==> src/rtl/pp_buffer_ctrl.sv <==
// Ping-pong buffer controller: fills one bank from a valid/ready stream, swaps banks,
// streams the other bank out. Optional early frame close via in_last when PP_CTRL_FLUSH_EN is defined.
module pp_buffer_ctrl #(
  parameter int DATA_WIDTH = 8,
  parameter int ADDR_WIDTH = 4
) (
  input  logic                  clk,
  input  logic                  rst_n,
  input  logic                  in_valid,
  output logic                  in_ready,
  input  logic [DATA_WIDTH-1:0] in_data,
  input  logic                  in_last,
  output logic                  buf_ctrl,
  output logic                  buf_wr_en,
  output logic [ADDR_WIDTH-1:0] buf_wr_addr,
  output logic [DATA_WIDTH-1:0] buf_din,
  output logic                  buf_rd_en,
  output logic [ADDR_WIDTH-1:0] buf_rd_addr,
  input  logic [DATA_WIDTH-1:0] buf_dout,
  output logic                  out_valid,
  output logic [DATA_WIDTH-1:0] out_data,
  output logic                  out_last,
  output logic                  busy
);
  localparam int DEPTH = 2**ADDR_WIDTH;
  localparam logic [ADDR_WIDTH:0] ONE      = (ADDR_WIDTH+1)'(1);
  localparam logic [ADDR_WIDTH:0] LAST_IDX = (ADDR_WIDTH+1)'(DEPTH - 1);

  logic [ADDR_WIDTH:0] wr_cnt;
  logic                wr_full;
  logic [ADDR_WIDTH:0] frame_len;
  logic                ctrl;
  logic                rd_busy;
  logic [ADDR_WIDTH:0] rd_cnt;
  logic [ADDR_WIDTH:0] rd_len;
  logic                vld_p1, vld_p2;
  logic                last_p1, last_p2;

  logic accept, close_frame, swap, rd_end;

  assign in_ready = !wr_full;
  assign accept   = in_valid && !wr_full;

`ifdef PP_CTRL_FLUSH_EN
  assign close_frame = accept && ((wr_cnt == LAST_IDX) || in_last);
`else
  logic unused_in_last;
  assign unused_in_last = in_last;
  assign close_frame    = accept && (wr_cnt == LAST_IDX);
`endif

  // Swap waits on the registered rd_busy, so the old bank is never read in the swap cycle.
  assign swap   = wr_full && !rd_busy;
  assign rd_end = rd_busy && (rd_cnt == rd_len - ONE);

  assign buf_ctrl    = ctrl;
  assign buf_wr_en   = accept;
  assign buf_wr_addr = wr_cnt[ADDR_WIDTH-1:0];
  assign buf_din     = in_data;
  assign buf_rd_en   = rd_busy;
  assign buf_rd_addr = rd_cnt[ADDR_WIDTH-1:0];

  always_ff @(posedge clk or negedge rst_n) begin
    if (!rst_n) begin
      wr_cnt    <= '0;
      wr_full   <= 1'b0;
      frame_len <= '0;
      ctrl      <= 1'b0;
    end else if (swap) begin
      ctrl    <= ~ctrl;
      wr_full <= 1'b0;
      wr_cnt  <= '0;
    end else if (accept) begin
      wr_cnt <= wr_cnt + ONE;
      if (close_frame) begin
        wr_full   <= 1'b1;
        frame_len <= wr_cnt + ONE;
      end
    end
  end

  always_ff @(posedge clk or negedge rst_n) begin
    if (!rst_n) begin
      rd_busy <= 1'b0;
      rd_cnt  <= '0;
      rd_len  <= '0;
    end else if (swap) begin
      rd_busy <= 1'b1;
      rd_cnt  <= '0;
      rd_len  <= frame_len;
    end else if (rd_busy) begin
      rd_cnt <= rd_cnt + ONE;
      if (rd_end) rd_busy <= 1'b0;
    end
  end

  // p1/p2: match the buffer's two-cycle read latency
  always_ff @(posedge clk or negedge rst_n) begin
    if (!rst_n) begin
      vld_p1  <= 1'b0;
      last_p1 <= 1'b0;
      vld_p2  <= 1'b0;
      last_p2 <= 1'b0;
    end else begin
      vld_p1  <= rd_busy;
      last_p1 <= rd_end;
      vld_p2  <= vld_p1;
      last_p2 <= last_p1;
    end
  end

  assign out_valid = vld_p2;
  assign out_last  = last_p2;
  assign out_data  = buf_dout;
  assign busy      = (wr_cnt != '0) || wr_full || rd_busy || vld_p1 || vld_p2;
endmodule

==> config.mk <==
export PLATFORM = ihp-sg13g2
export DESIGN_NAME = pp_buffer_ctrl
export DESIGN_NICKNAME = d
export VERILOG_FILES = /design/src/rtl/pp_buffer_ctrl.sv
export SDC_FILE = /design/constraint.sdc
export NUM_CORES = 1
export LEC_CHECK = 0
export ABC_AREA = 1
export BUFFER_PORTS_ARGS = -buffer_cell sg13g2_buf_2
export CAP_MARGIN = 20
export CORE_MARGIN = 24
export CORE_UTILIZATION = 50
export CTS_CLUSTER_SIZE = 7
export DETAILED_ROUTE_END_ITERATION = 6
export PLACE_DENSITY = 0.8
export SYNTH_ARGS = -nofsm -noshare
export SYNTH_HDL_FRONTEND = slang
export SYNTH_SLANG_ARGS = --single-unit
==> constraint.sdc <==
create_clock -name clk -period 0.95 [get_ports clk]
set_input_delay 0.0475 -clock clk [delete_from_list [all_inputs] [get_ports clk]]
set_output_delay 0.0475 -clock clk [all_outputs]
set_load 0.02 [all_outputs]
Word-level counts from Yosys, hierarchy flattened. Index checks and enable logic that the tools add are counted.

Register bits: 27. Output and inout bits: 31. Word-level logic and storage cells: 44.

Add/sub/neg operators: 3. Equal/unequal tests: 2. Multiplexer cells: 10. Bitwise logic cells: 2. Reductions and logical operators: 16.

Operator list (number): $mux 5 (4); $add 5x1->5 const B (2); $mux 1 (6); $reduce_bool 2->1 (3); $eq 5x4->1 const B (1); $eq 5x5->1 (1); $reduce_bool 5->1 (1); $sub 5x1->5 const B (1); $logic_and 1x1->1 (4); $logic_or 1x1->1 (4); $reduce_and 3->1 (1); $logic_not 1->1 (2); $not 1->1 (2); $reduce_and 2->1 (1).

Depth between registers and ports, before layout. Gate-level depths: netlist of the first run.

Word-level depth: 6. Depth in mapped cells: 8.

Worst setup path before layout of the first run. Ideal clock, no wire load.

Kind: reg-to-reg. Start point: register wr_full. End point: register wr_cnt[4]. Setup time: 0.128 ns. Arrival time: 0.670 ns. Data required time: 0.822 ns. Slack: 0.152 ns. Cell stages (with the launch flop): 8. Path through: dfrbpq_1 inv_4 nand2_2 inv_4 nand3b_1 nor2_2 inv_2 o21ai_1.

Longest elaborated chain between the ends: 3.

Ends and longest elaborated chain: start, declared (line 30) `logic wr_full;`; start signal, assigned (line 66) `wr_full <= 1'b0;`; start signal, assigned (line 71) `wr_full <= 1'b0;`; start signal, assigned (line 76) `wr_full <= 1'b1;`; $logic_not 1->1; via in_ready (line 10) `output logic in_ready,`; $logic_and 1x1->1 (line 42) `assign accept = in_valid && !wr_full;`; via buf_wr_en (line 14) `output logic buf_wr_en,`; $reduce_bool 2->1 (no source line); end signal, assigned (line 74) `wr_cnt <= wr_cnt + ONE;`; end, declared (line 29) `logic [ADDR_WIDTH:0] wr_cnt;`.

The timed path passes the listed nets, and every way through them passes these cells. A chain may end at the register's enable or synchronous reset.

Worst setup path after layout of the first run.
Start point: register wr_cnt[0]. End point: register frame_len[2].

Longest elaborated chain between the ends: 3.

Ends and longest elaborated chain: branches (longest 3 deep; another with $add 5x1->5); end signal, assigned (line 77) `frame_len <= wr_cnt + ONE;`; end, declared (line 31) `logic [ADDR_WIDTH:0] frame_len;`.

Parallel ways; which one is timed is not known.

==> results.py, run 1 <==
metrics = {
    "grt": {
        "grt_pass1_vias": 886,
        "grt-ovfl-total": 0,
        "gr-usage-all-layers": 0.0386,
        "grt_pass1_wl_mm": 5.80,
        "grt_max_degree": 9,
        "antenna_found_initial": 0,
    },
    "setup_path": {
        "worstPathRequired_ns": 1.05,
        "critPathMaxFanout": 6,
        "reg2regPathDepth": 5,
        "r2r_slack_ns": 0.05,
        "cp.arrival_ns": 1.00,
        "start_kind": "flip-flop",
        "endpoint": "frame_len[2]",
        "crit_type": "reg -> reg",
        "cp-end-kind": "flip-flop",
        "reg2reg_from": "wr_cnt[0]",
        "startpoint": "wr_cnt[0]",
        "r2r-end": "frame_len[2]",
    },
    "die": {
        "io_pins": 51,
        "chipWidth_um": 116,
        "die_h_um": 116,
        "coreArea_sq_um": 4350,
        "die_area_sq_um": 13400,
        "num_rows": 17,
        "num_tap_cells": 0,
        "initial_core_util": 0.530,
    },
    "pwr": {
        "p_per_area_nw_per_um2": 1580,
        "cellLeakagePower_nw": 134,
        "vdd_drop_max_mv": 10.2,
    },
    "logic_synthesis": {
        "yosysSeqAreaShare": 0.574,
        "synth.distinct_cells": 20,
        "synth-compound-area-share": 0.0676,
        "yosys_register_bits": 27,
        "synth_comb_area_leader": "simple AND/OR/NAND/NOR gates",
        "synth_fp_nets": 170,
        "syn-cell-area_sq_um": 2310,
        "yosys.area_share.simple": 0.195,
        "avgSynthCellArea_sq_um": 15.4,
        "netlist_instances": 150,
        "synthMuxAreaShare": 0,
        "ys_warn_count": 1,
        "synth-xor-area-share": 0.0315,
    },
    "job": {
        "cap_violations": 0,
    },
    "sta": {
        "finalMaxSlewViolations": 0,
        "setup_slack_ns": 0.0472,
        "maxSlewHeadroom": 0.917,
        "finalCritPeriodShare": 0.950,
        "rsz0062_at_grt": "yes",
        "setup_violations": 0,
        "hold_violations": 0,
        "tightest_slew_ns": 0.209,
        "clock.fmax_ghz": 1.11,
        "drv_fanout": 0,
        "period_needed_ns": 0.903,
        "finClkSkew_ns": 0.00380,
    },
    "placement": {
        "dpl_worst_slack_ns": 0.0537,
        "io_buffer_count": 17,
        "dp_hpwl_mm": 2.96,
        "gp_congestion": 0.488,
    },
    "drt": {
        "dr_wl_metal3_mm": 1.39,
        "drc_errors": 0,
        "wl_metal2_mm": 2.17,
        "vias_per_cell": 5.73,
        "antenna_left": 0,
        "wirelength_mm": 3.73,
        "route.vias.total": 922,
        "drt_iter0_drc": 55,
        "drtPass1Iterations": 4,
        "wl_per_cell_um": 23.1,
        "dr_wl_metal4_um": 173,
    },
    "finish": {
        "drive_gt1_frac": 0.230,
        "finalNetCount": 182,
        "multiInputGateArea_sq_um": 693,
        "fill_cells": 231,
        "regArea_sq_um": 1330,
        "n_antenna_cell": 0,
        "area_delta_synth_final_pct": 6.14,
        "final_util": 0.563,
    },
    "status": {
        "status": "completed",
    },
    "clock_tree": {
        "clkSlewWorstSetupHoldPaths_ns": 0.07,
        "cts.htree.levels": 2,
        "hold_buffers": 0,
        "root_buffer": "buf_2",
        "cts_tree": "done",
        "clk_latency_ns": 0.20,
        "cts_sinks": 27,
        "numCtsBuffers": 5,
        "clock_path_buffers": 2,
    },
    "hold_path": {
        "hold_path.class": "in -> async",
    },
}
[report_power, final]
part	switching [mW]	internal [mW]
Sequential	0.244	2.19
Clock	0.208	0.109
Combinational	0.656	0.454
Total	1.11	2.76
[layout make-up]
type | instances | area share
clock inverter | 1 | 0.00222
clock buffer | 5 | 0.0185
multi-input combinational | 78 | 0.283
sequential | 27 | 0.544
timing repair buffer | 30 | 0.102
inverter | 20 | 0.0504
[worst max-delay path, cell delays in order, from the launching register on]
cell and delay (ns):
dfrbpq_2 0.23, nand3_1 0.12, nand3b_1 0.16, nor2_2 0.15
buf_1 0.11, nor2_1 0.03
[synthesized netlist by cell type]
cell type / count / share of area
a21oi_1: 5 / 0.020
a22oi_1: 1 / 0.0047
buf_1: 24 / 0.076
buf_2: 1 / 0.0039
dfrbpq_1: 27 / 0.57
inv_1: 17 / 0.040
inv_2: 1 / 0.0031
inv_4: 2 / 0.0094
nand2_1: 25 / 0.079
nand2_2: 2 / 0.0094
nand2b_1: 3 / 0.012
nand3_1: 6 / 0.024
nand3b_1: 1 / 0.0055
nand4_1: 1 / 0.0047
nor2_1: 13 / 0.041
nor2_2: 1 / 0.0047
nor2b_1: 2 / 0.0079
nor3_1: 2 / 0.0079
o21ai_1: 11 / 0.043
xnor2_1: 5 / 0.031
[metrics by stage]
stage | TNS (ns) | hold WS, ns | std cells | power (mW) | instance area [sq um]
finish | 0 | 0.0833 | 161 | 3.86 | 2450
global placement | 0 | 0.0951 | 149 | 3.45 | 2330
floorplan | 0 | 0.145 | 150 | 3.21 | 2310
detailed placement | 0 | 0.0951 | 149 | 3.53 | 2330
global route | -0.137 | 0.0689 | 161 | 4.09 | 2450
CTS | 0 | 0.0866 | 155 | 3.83 | 2380
[logic make-up (layout without fill, tap and decap cells)]
kind of cell / count (synthesis) / in the layout
buffers and inverters: 45 / 56
XOR/XNOR: 5 / 5
flip-flops: 27 / 27
AND/OR/NAND/NOR: 56 / 56
AO/OA/AOI/OAI: 17 / 17
[sequential cells by signal, indices dropped and copies added (netlist names)]
name	cells
rd_len	5
frame_len	5
vld_p1	1
rd_cnt	5
out_last	1
wr_cnt	5
buf_ctrl	1
buf_rd_en	1
last_p1	1
out_valid	1
wr_full	1
[layout by cell type (no fill, tap or decap), drive strengths merged]
master and n:
nor2 14, a22oi 1, nand3 6, nand2b 3, nor3 2, buf 35, nand2 27, a21oi 5
dfrbpq 27, nand4 1, xnor2 5, inv 21, o21ai 11, nor2b 2, nand3b 1
[what timing repair did]
item / CTS / global route
setup buffers: 0 / 6
endpoints found under the hold margin: 0 / 0
setup endpoints to repair: 0 / 8
resized for setup: 0 / 9
[layer usage]
| layer | vias up | global-route usage | part of all wire |
|---|---|---|---|
| Metal5 | - | 0 | 0 |
| Metal4 | 0 | 0.000684 | 0.046 |
| Metal1 | 485 | - | - |
| Metal2 | 395 | 0.108 | 0.58 |
| Metal3 | 42 | 0.0530 | 0.37 |
[worst min-delay path by stage]
stage	end	from	depth (start not counted)
floorplan	buf_ctrl	rst_n	0
global placement	buf_din[4]	in_data[4]	0
detailed placement	buf_din[4]	in_data[4]	0
CTS	rd_len[3]	rst_n	1
global route	rd_len[4]	rst_n	1
finish	rd_len[3]	rst_n	1
Power figures use the tool's default switching activity.
==> run 2, diff against run 1 <==
Settings changed: ABC_AREA 1 to 0, CORE_UTILIZATION 50 to 53, PLACE_DENSITY 0.8 to 0.85.
Clock period 0.95 ns to 1.05 ns, I/O delays scaled along.
==> run 2 against run 1 <==
  * Wire length is 9.1% lower
  * Non-clock buffer count is 6 lower
  * Setup slack better by 0.044 ns
  * Critical endpoint is now frame_len[0]
  * Via count is 8.4% lower
  * Critical path depth is 1 higher
  * Sequential cell count stayed put
  * Clock-buffer cell count stayed put
  * Total power is 29% lower
  * Clock power is 7.6% lower
  * Die area is 4.4% lower
  * Register-to-register slack better by 0.04 ns
  * Global-route usage is 0.10 points higher
==> results.py, run 2 <==
metrics = {
    "status": {
        "status": "completed",
    },
    "setup_path": {
        "r2r-end": "frame_len[0]",
        "cp_slowest_stage_delay_ns": 0.22,
        "reg2reg_from": "wr_full",
        "reg2regPathDepth": 6,
        "crit_path_cell_trace": "nor2b_2, and3_1, nand3_1, nor2_2, buf_1, nor2b_1",
        "startpoint": "wr_full",
        "endpoint": "frame_len[0]",
        "cp.arrival_ns": 1.06,
        "worstSetupPathDepth": 6,
        "crit_type": "reg -> reg",
        "crit_family": "simple AND/OR/NAND/NOR gates",
        "cp-end-kind": "flip-flop",
        "worstPathRequired_ns": 1.15,
        "critPathMaxFanout": 7,
        "crit_path_top_delay_cell": "dfrbpq_2",
        "r2r_slack_ns": 0.09,
        "start_kind": "flip-flop",
        "crit_buf_inv": 1,
    },
    "pwr": {
        "cellLeakagePower_nw": 111,
        "finalPower_mw": 2.74,
        "vdd_drop_max_mv": 2.03,
        "p_per_area_nw_per_um2": 1160,
    },
    "drt": {
        "drc_errors": 0,
        "antenna_left": 0,
        "routed.top_layer": "Metal4",
        "route.vias.total": 845,
        "dr_wl_metal4_um": 149,
        "vias_per_cell": 6.31,
        "wirelength_mm": 3.39,
        "drt_iter0_drc": 102,
        "drtPass1Iterations": 4,
        "dr_wl_metal3_mm": 1.38,
        "wl_metal2_mm": 1.86,
        "wl_per_cell_um": 25.3,
    },
    "finish": {
        "n_antenna_cell": 0,
        "final_cell_mix": "dfrbpq_1 (23), buf_2 (22), nand2_1 (9)",
        "stdcell_count": 134,
        "final_util": 0.598,
        "fill_cells": 199,
        "drive_gt1_frac": 0.224,
        "finalNetCount": 155,
        "area_delta_synth_final_pct": 4.25,
        "final_common_cell": "dfrbpq_1",
    },
    "clock_tree": {
        "cts.htree.levels": 2,
        "numCtsBuffers": 5,
        "cts_tree": "done",
        "clk_latency_ns": 0.21,
        "hold_buffers": 0,
        "clock_path_buffers": 2,
        "clkSlewWorstSetupHoldPaths_ns": 0.08,
        "root_buffer": "buf_2",
        "cts_sinks": 27,
    },
    "sta": {
        "finClkSkew_ns": 0.0118,
        "hold_violations": 0,
        "holdWs_ns": 0.0693,
        "clock.fmax_ghz": 1.04,
        "setup_violations": 0,
        "period_needed_ns": 0.959,
        "tightest_slew_ns": 0.223,
        "finalMaxSlewViolations": 0,
        "finalCritPeriodShare": 0.913,
        "drv_fanout": 0,
        "maxSlewHeadroom": 0.911,
    },
    "job": {
        "cap_violations": 0,
    },
    "grt": {
        "grt_pass1_wl_mm": 5.39,
        "grt_max_degree": 9,
        "antenna_found_initial": 0,
        "grt_pass1_vias": 850,
        "grt-ovfl-total": 0,
        "gr-usage-all-layers": 0.0396,
    },
    "placement": {
        "dpl.cell_count": 127,
        "io_buffer_count": 17,
        "dp_hpwl_mm": 2.63,
        "gp_congestion": 0.471,
    },
    "logic_synthesis": {
        "synthFlopType": "dfrbpq_1",
        "synth_fp_nets": 148,
        "ys_warn_count": 1,
        "yosys.area.top_type": "dfrbpq_1",
        "avgSynthCellArea_sq_um": 17.7,
        "netlist_instances": 128,
        "syn-cell-area_sq_um": 2260,
        "synth.distinct_cells": 24,
        "yosys.area.top_type_share": 0.584,
        "yosysSeqAreaShare": 0.584,
        "yosys.cell_count.top_type": "dfrbpq_1",
        "synth_common_cells": "dfrbpq_1 (27), buf_1 (24), nand2_1 (9), nor2_1 (8), nor2b_1 (8)",
        "yosys_register_bits": 27,
        "ys_top_cells_by_area": "dfrbpq_1 (58%), buf_1 (7.7%), mux2_1 (4.8%)",
    },
    "die": {
        "die_h_um": 113,
        "coreArea_sq_um": 3950,
        "die_area_sq_um": 12900,
        "num_tap_cells": 0,
        "chipWidth_um": 113,
        "initial_core_util": 0.574,
        "io_pins": 51,
        "num_rows": 16,
    },
    "hold_path": {
        "hold_path.class": "in -> async",
    },
}
[run 2: timing repair]
action | in CTS | in global routing
setup buffers | 0 | 1
resized for setup | 0 | 5
hold endpoints to repair | 0 | 0
setup endpoints to repair | 0 | 5
[run 2: area by class of cell]
type                            count  area, sq um  share of cell area
Clock buffer                        5         45.4              0.0192
Clock inverter                      1         5.44             0.00231
Inverter                            7         38.1              0.0161
Multi-Input combinational cell     70          737               0.312
Sequential cell                    27         1330               0.563
Timing Repair Buffer               24          205              0.0869
[run 2: cells by family (layout without fill, tap and decap cells)]
kind of cell              after synthesis  count (layout)  share of synthesized area
DFF                                    27              27                      0.584
muxes                                   6               6                     0.0481
AOI/OAI and AO/OA                      13              13                     0.0600
xor gates and xnor gates                7               7                     0.0449
buffers and inverters                  31              37                     0.0938
and+or+nand+nor                        44              44                      0.169
[run 2: worst reg2reg max path, stage delays in order (launching register included)]
cell	delay, ns
dfrbpq_2	0.22
nor2b_2	0.06
and3_1	0.15
nand3_1	0.14
nor2_2	0.16
buf_1	0.11
nor2b_1	0.03
[run 2: how the worst min path moves through the flow]
stage | end | slack, ns | cells past startpoint
after global routing | rd_len[0] | 0.04 | 1
after CTS | rd_len[2] | 0.06 | 1
final | rd_len[0] | 0.07 | 1
after global placement | buf_din[1] | 0.11 | 0
after detailed placement | buf_din[1] | 0.11 | 0
after floorplan | buf_ctrl | 0.15 | 0
[run 2: layer usage]
metal,vias to the layer above,track usage
Metal1,433,-
Metal2,380,0.106
Metal3,32,0.0549
Metal4,0,0.00450
Metal5,-,0
[run 2: power by group]
part / internal (mW) / switching, mW / total (mW)
clock: 0.0985 / 0.195 / 0.293
combinational: 0.253 / 0.316 / 0.569
sequential: 1.71 / 0.171 / 1.88
[run 2: metrics by stage]
stage	setup slack (ns)	area (sq um)	TNS [ns]
after CTS	0.0429	2340	0
after global routing	-0.00215	2360	-0.00215
after global placement	0.122	2290	0
after floorplan	0.101	2260	0
final	0.0914	2360	0
after detailed placement	0.0748	2290	0
==> run 3, diff against run 2 <==
Settings changed: CORE_MARGIN 24 to not set.
==> run 3 against run 2 <==
  * Combinational power up 4.9%
  * Hold slack worse by 0.012 ns
  * Wire length rose by 13%
  * Highest routed layer unchanged
==> results.py, run 3 (same netlist as run 2, synthesis figures left out) <==
metrics = {
    "status": {
        "status": "completed",
    },
    "placement": {
        "dp_hpwl_mm": 2.92,
        "gp_congestion": 0.474,
        "dpl_worst_slack_ns": 0.0619,
        "io_buffer_count": 17,
    },
    "clock_tree": {
        "cts_sinks": 27,
        "cts_tree": "done",
        "clk_latency_ns": 0.20,
        "root_buffer": "buf_2",
        "numCtsBuffers": 5,
        "clock_path_buffers": 2,
        "clkSlewWorstSetupHoldPaths_ns": 0.08,
        "cts.htree.levels": 2,
    },
    "sta": {
        "clock.fmax_ghz": 1.04,
        "period_needed_ns": 0.965,
        "drv_fanout": 0,
        "finalCritPeriodShare": 0.919,
        "tightest_slew_ns": 0.236,
        "setup_slack_ns": 0.0855,
        "hold_violations": 0,
        "finalMaxSlewViolations": 0,
        "maxSlewHeadroom": 0.906,
        "setup_violations": 0,
        "finalSetupTns_ns": 0,
        "finClkSkew_ns": 0.0100,
    },
    "drt": {
        "drtPass1Iterations": 4,
        "antenna_left": 0,
        "drt_iter0_drc": 87,
        "drc_errors": 0,
        "wirelength_mm": 3.83,
        "route.vias.total": 859,
        "wl_per_cell_um": 27.7,
        "vias_per_cell": 6.22,
    },
    "pwr": {
        "vdd_drop_max_mv": 7.66,
        "cellLeakagePower_nw": 106,
        "p_per_area_nw_per_um2": 1160,
    },
    "grt": {
        "grt-ovfl-total": 0,
        "grt_use_metal3": 0.0836,
        "antenna_found_initial": 0,
        "metal2_usage": 0.161,
        "metal4_usage": 0.00249,
        "gr-usage-all-layers": 0.0592,
        "grt_pass1_vias": 912,
        "grt_pass1_wl_mm": 6.30,
        "grt_max_degree": 9,
        "grt.busiest_layer": "Metal2",
    },
    "die": {
        "coreArea_sq_um": 3920,
        "initial_core_util": 0.578,
        "num_rows": 16,
        "num_tap_cells": 0,
        "chipWidth_um": 100,
        "die_h_um": 100,
        "die_area_sq_um": 10100,
        "io_pins": 51,
    },
    "setup_path": {
        "r2r-end": "wr_cnt[4]",
        "cp-end-kind": "flip-flop",
        "cp.arrival_ns": 1.05,
        "start_kind": "flip-flop",
        "crit_type": "reg -> reg",
        "reg2regPathDepth": 4,
        "critPathMaxFanout": 7,
        "worstPathRequired_ns": 1.13,
        "r2r_slack_ns": 0.09,
        "reg2reg_from": "wr_cnt[1]",
    },
    "finish": {
        "final_common_cell": "dfrbpq_1",
        "multiInputGateArea_sq_um": 748,
        "fill_cells": 207,
        "finalNetCount": 159,
        "final_cell_mix": "dfrbpq_1 (26), buf_2 (22), buf_1 (11)",
        "drive_gt1_frac": 0.210,
        "regArea_sq_um": 1320,
        "n_antenna_cell": 0,
        "area_delta_synth_final_pct": 5.77,
    },
    "job": {
        "cap_violations": 0,
    },
    "hold_path": {
        "hold_path.class": "in -> async",
    },
}
run 3: changes by cell type in the layout (fill, tap and decap cells not counted):
| cell | delta |
|---|---|
| buf_1 | +4 |
| nor3_2 | +1 |
| nor2_2 | +1 |
| nor3_1 | -1 |
| dfrbpq_1 | +3 |
| dfrbpq_2 | -3 |
| nor2_1 | -1 |
run 3: report_power, final:
group / internal [mW] / switching (mW)
sequential: 1.70 / 0.171
combinational: 0.262 / 0.335
clock: 0.0989 / 0.203
run 3: worst max-delay path by stage:
stage | start | end | slack [ns] | depth (start not counted)
after global routing | buf_rd_en | rd_cnt[4] | -0.005 | 5
after floorplan | wr_full | wr_full | 0.10 | 5
final | wr_cnt[1] | wr_cnt[4] | 0.09 | 4
after detailed placement | rd_len[1] | buf_rd_en | 0.06 | 5
after CTS | wr_full | wr_cnt[4] | 0.05 | 5
after global placement | wr_full | wr_full | 0.13 | 5
run 3: stage by stage:
stage	hold slack [ns]	cells	area [sq um]	util	power [mW]
after floorplan	0.150	128	2260	-	2.29
after global placement	0.105	128	2300	0.586	2.45
after detailed placement	0.105	128	2300	0.586	2.50
after CTS	0.0506	134	2350	0.600	2.78
after global routing	0.0290	138	2400	0.611	2.91
final	0.0577	138	2400	0.611	2.77
run 3: repair_timing:
| item | in CTS | in global routing |
|---|---|---|
| endpoints found under the hold margin | 0 | 0 |
| pin swaps | 0 | 3 |
| gates resized for setup | 1 | 3 |
| setup endpoints to repair | 1 | 6 |
| hold buffers | 0 | 0 |
| setup buffers | 0 | 4 |
run 3: layout make-up:
| cell class | count | area share |
|---|---|---|
| Clock buffer | 5 | 0.0189 |
| Multi-Input combinational cell | 70 | 0.312 |
| Sequential cell | 27 | 0.553 |
| Timing Repair Buffer | 28 | 0.0977 |
| Inverter | 7 | 0.0159 |
| Clock inverter | 1 | 0.00227 |
run 3: per-layer routing:
metal	vias up	routed length, um	part of all wire
Metal5	-	0	0
Metal4	0	26	0.0068
Metal3	14	1590	0.41
Metal2	401	2220	0.58
Metal1	444	-	-
run 3: worst max-delay path, stage by stage (launching register included):
cell and delay (ns):
dfrbpq_1 0.26, and3_1 0.17, nand3_1 0.13, nor2_2 0.18
nand2b_1 0.11
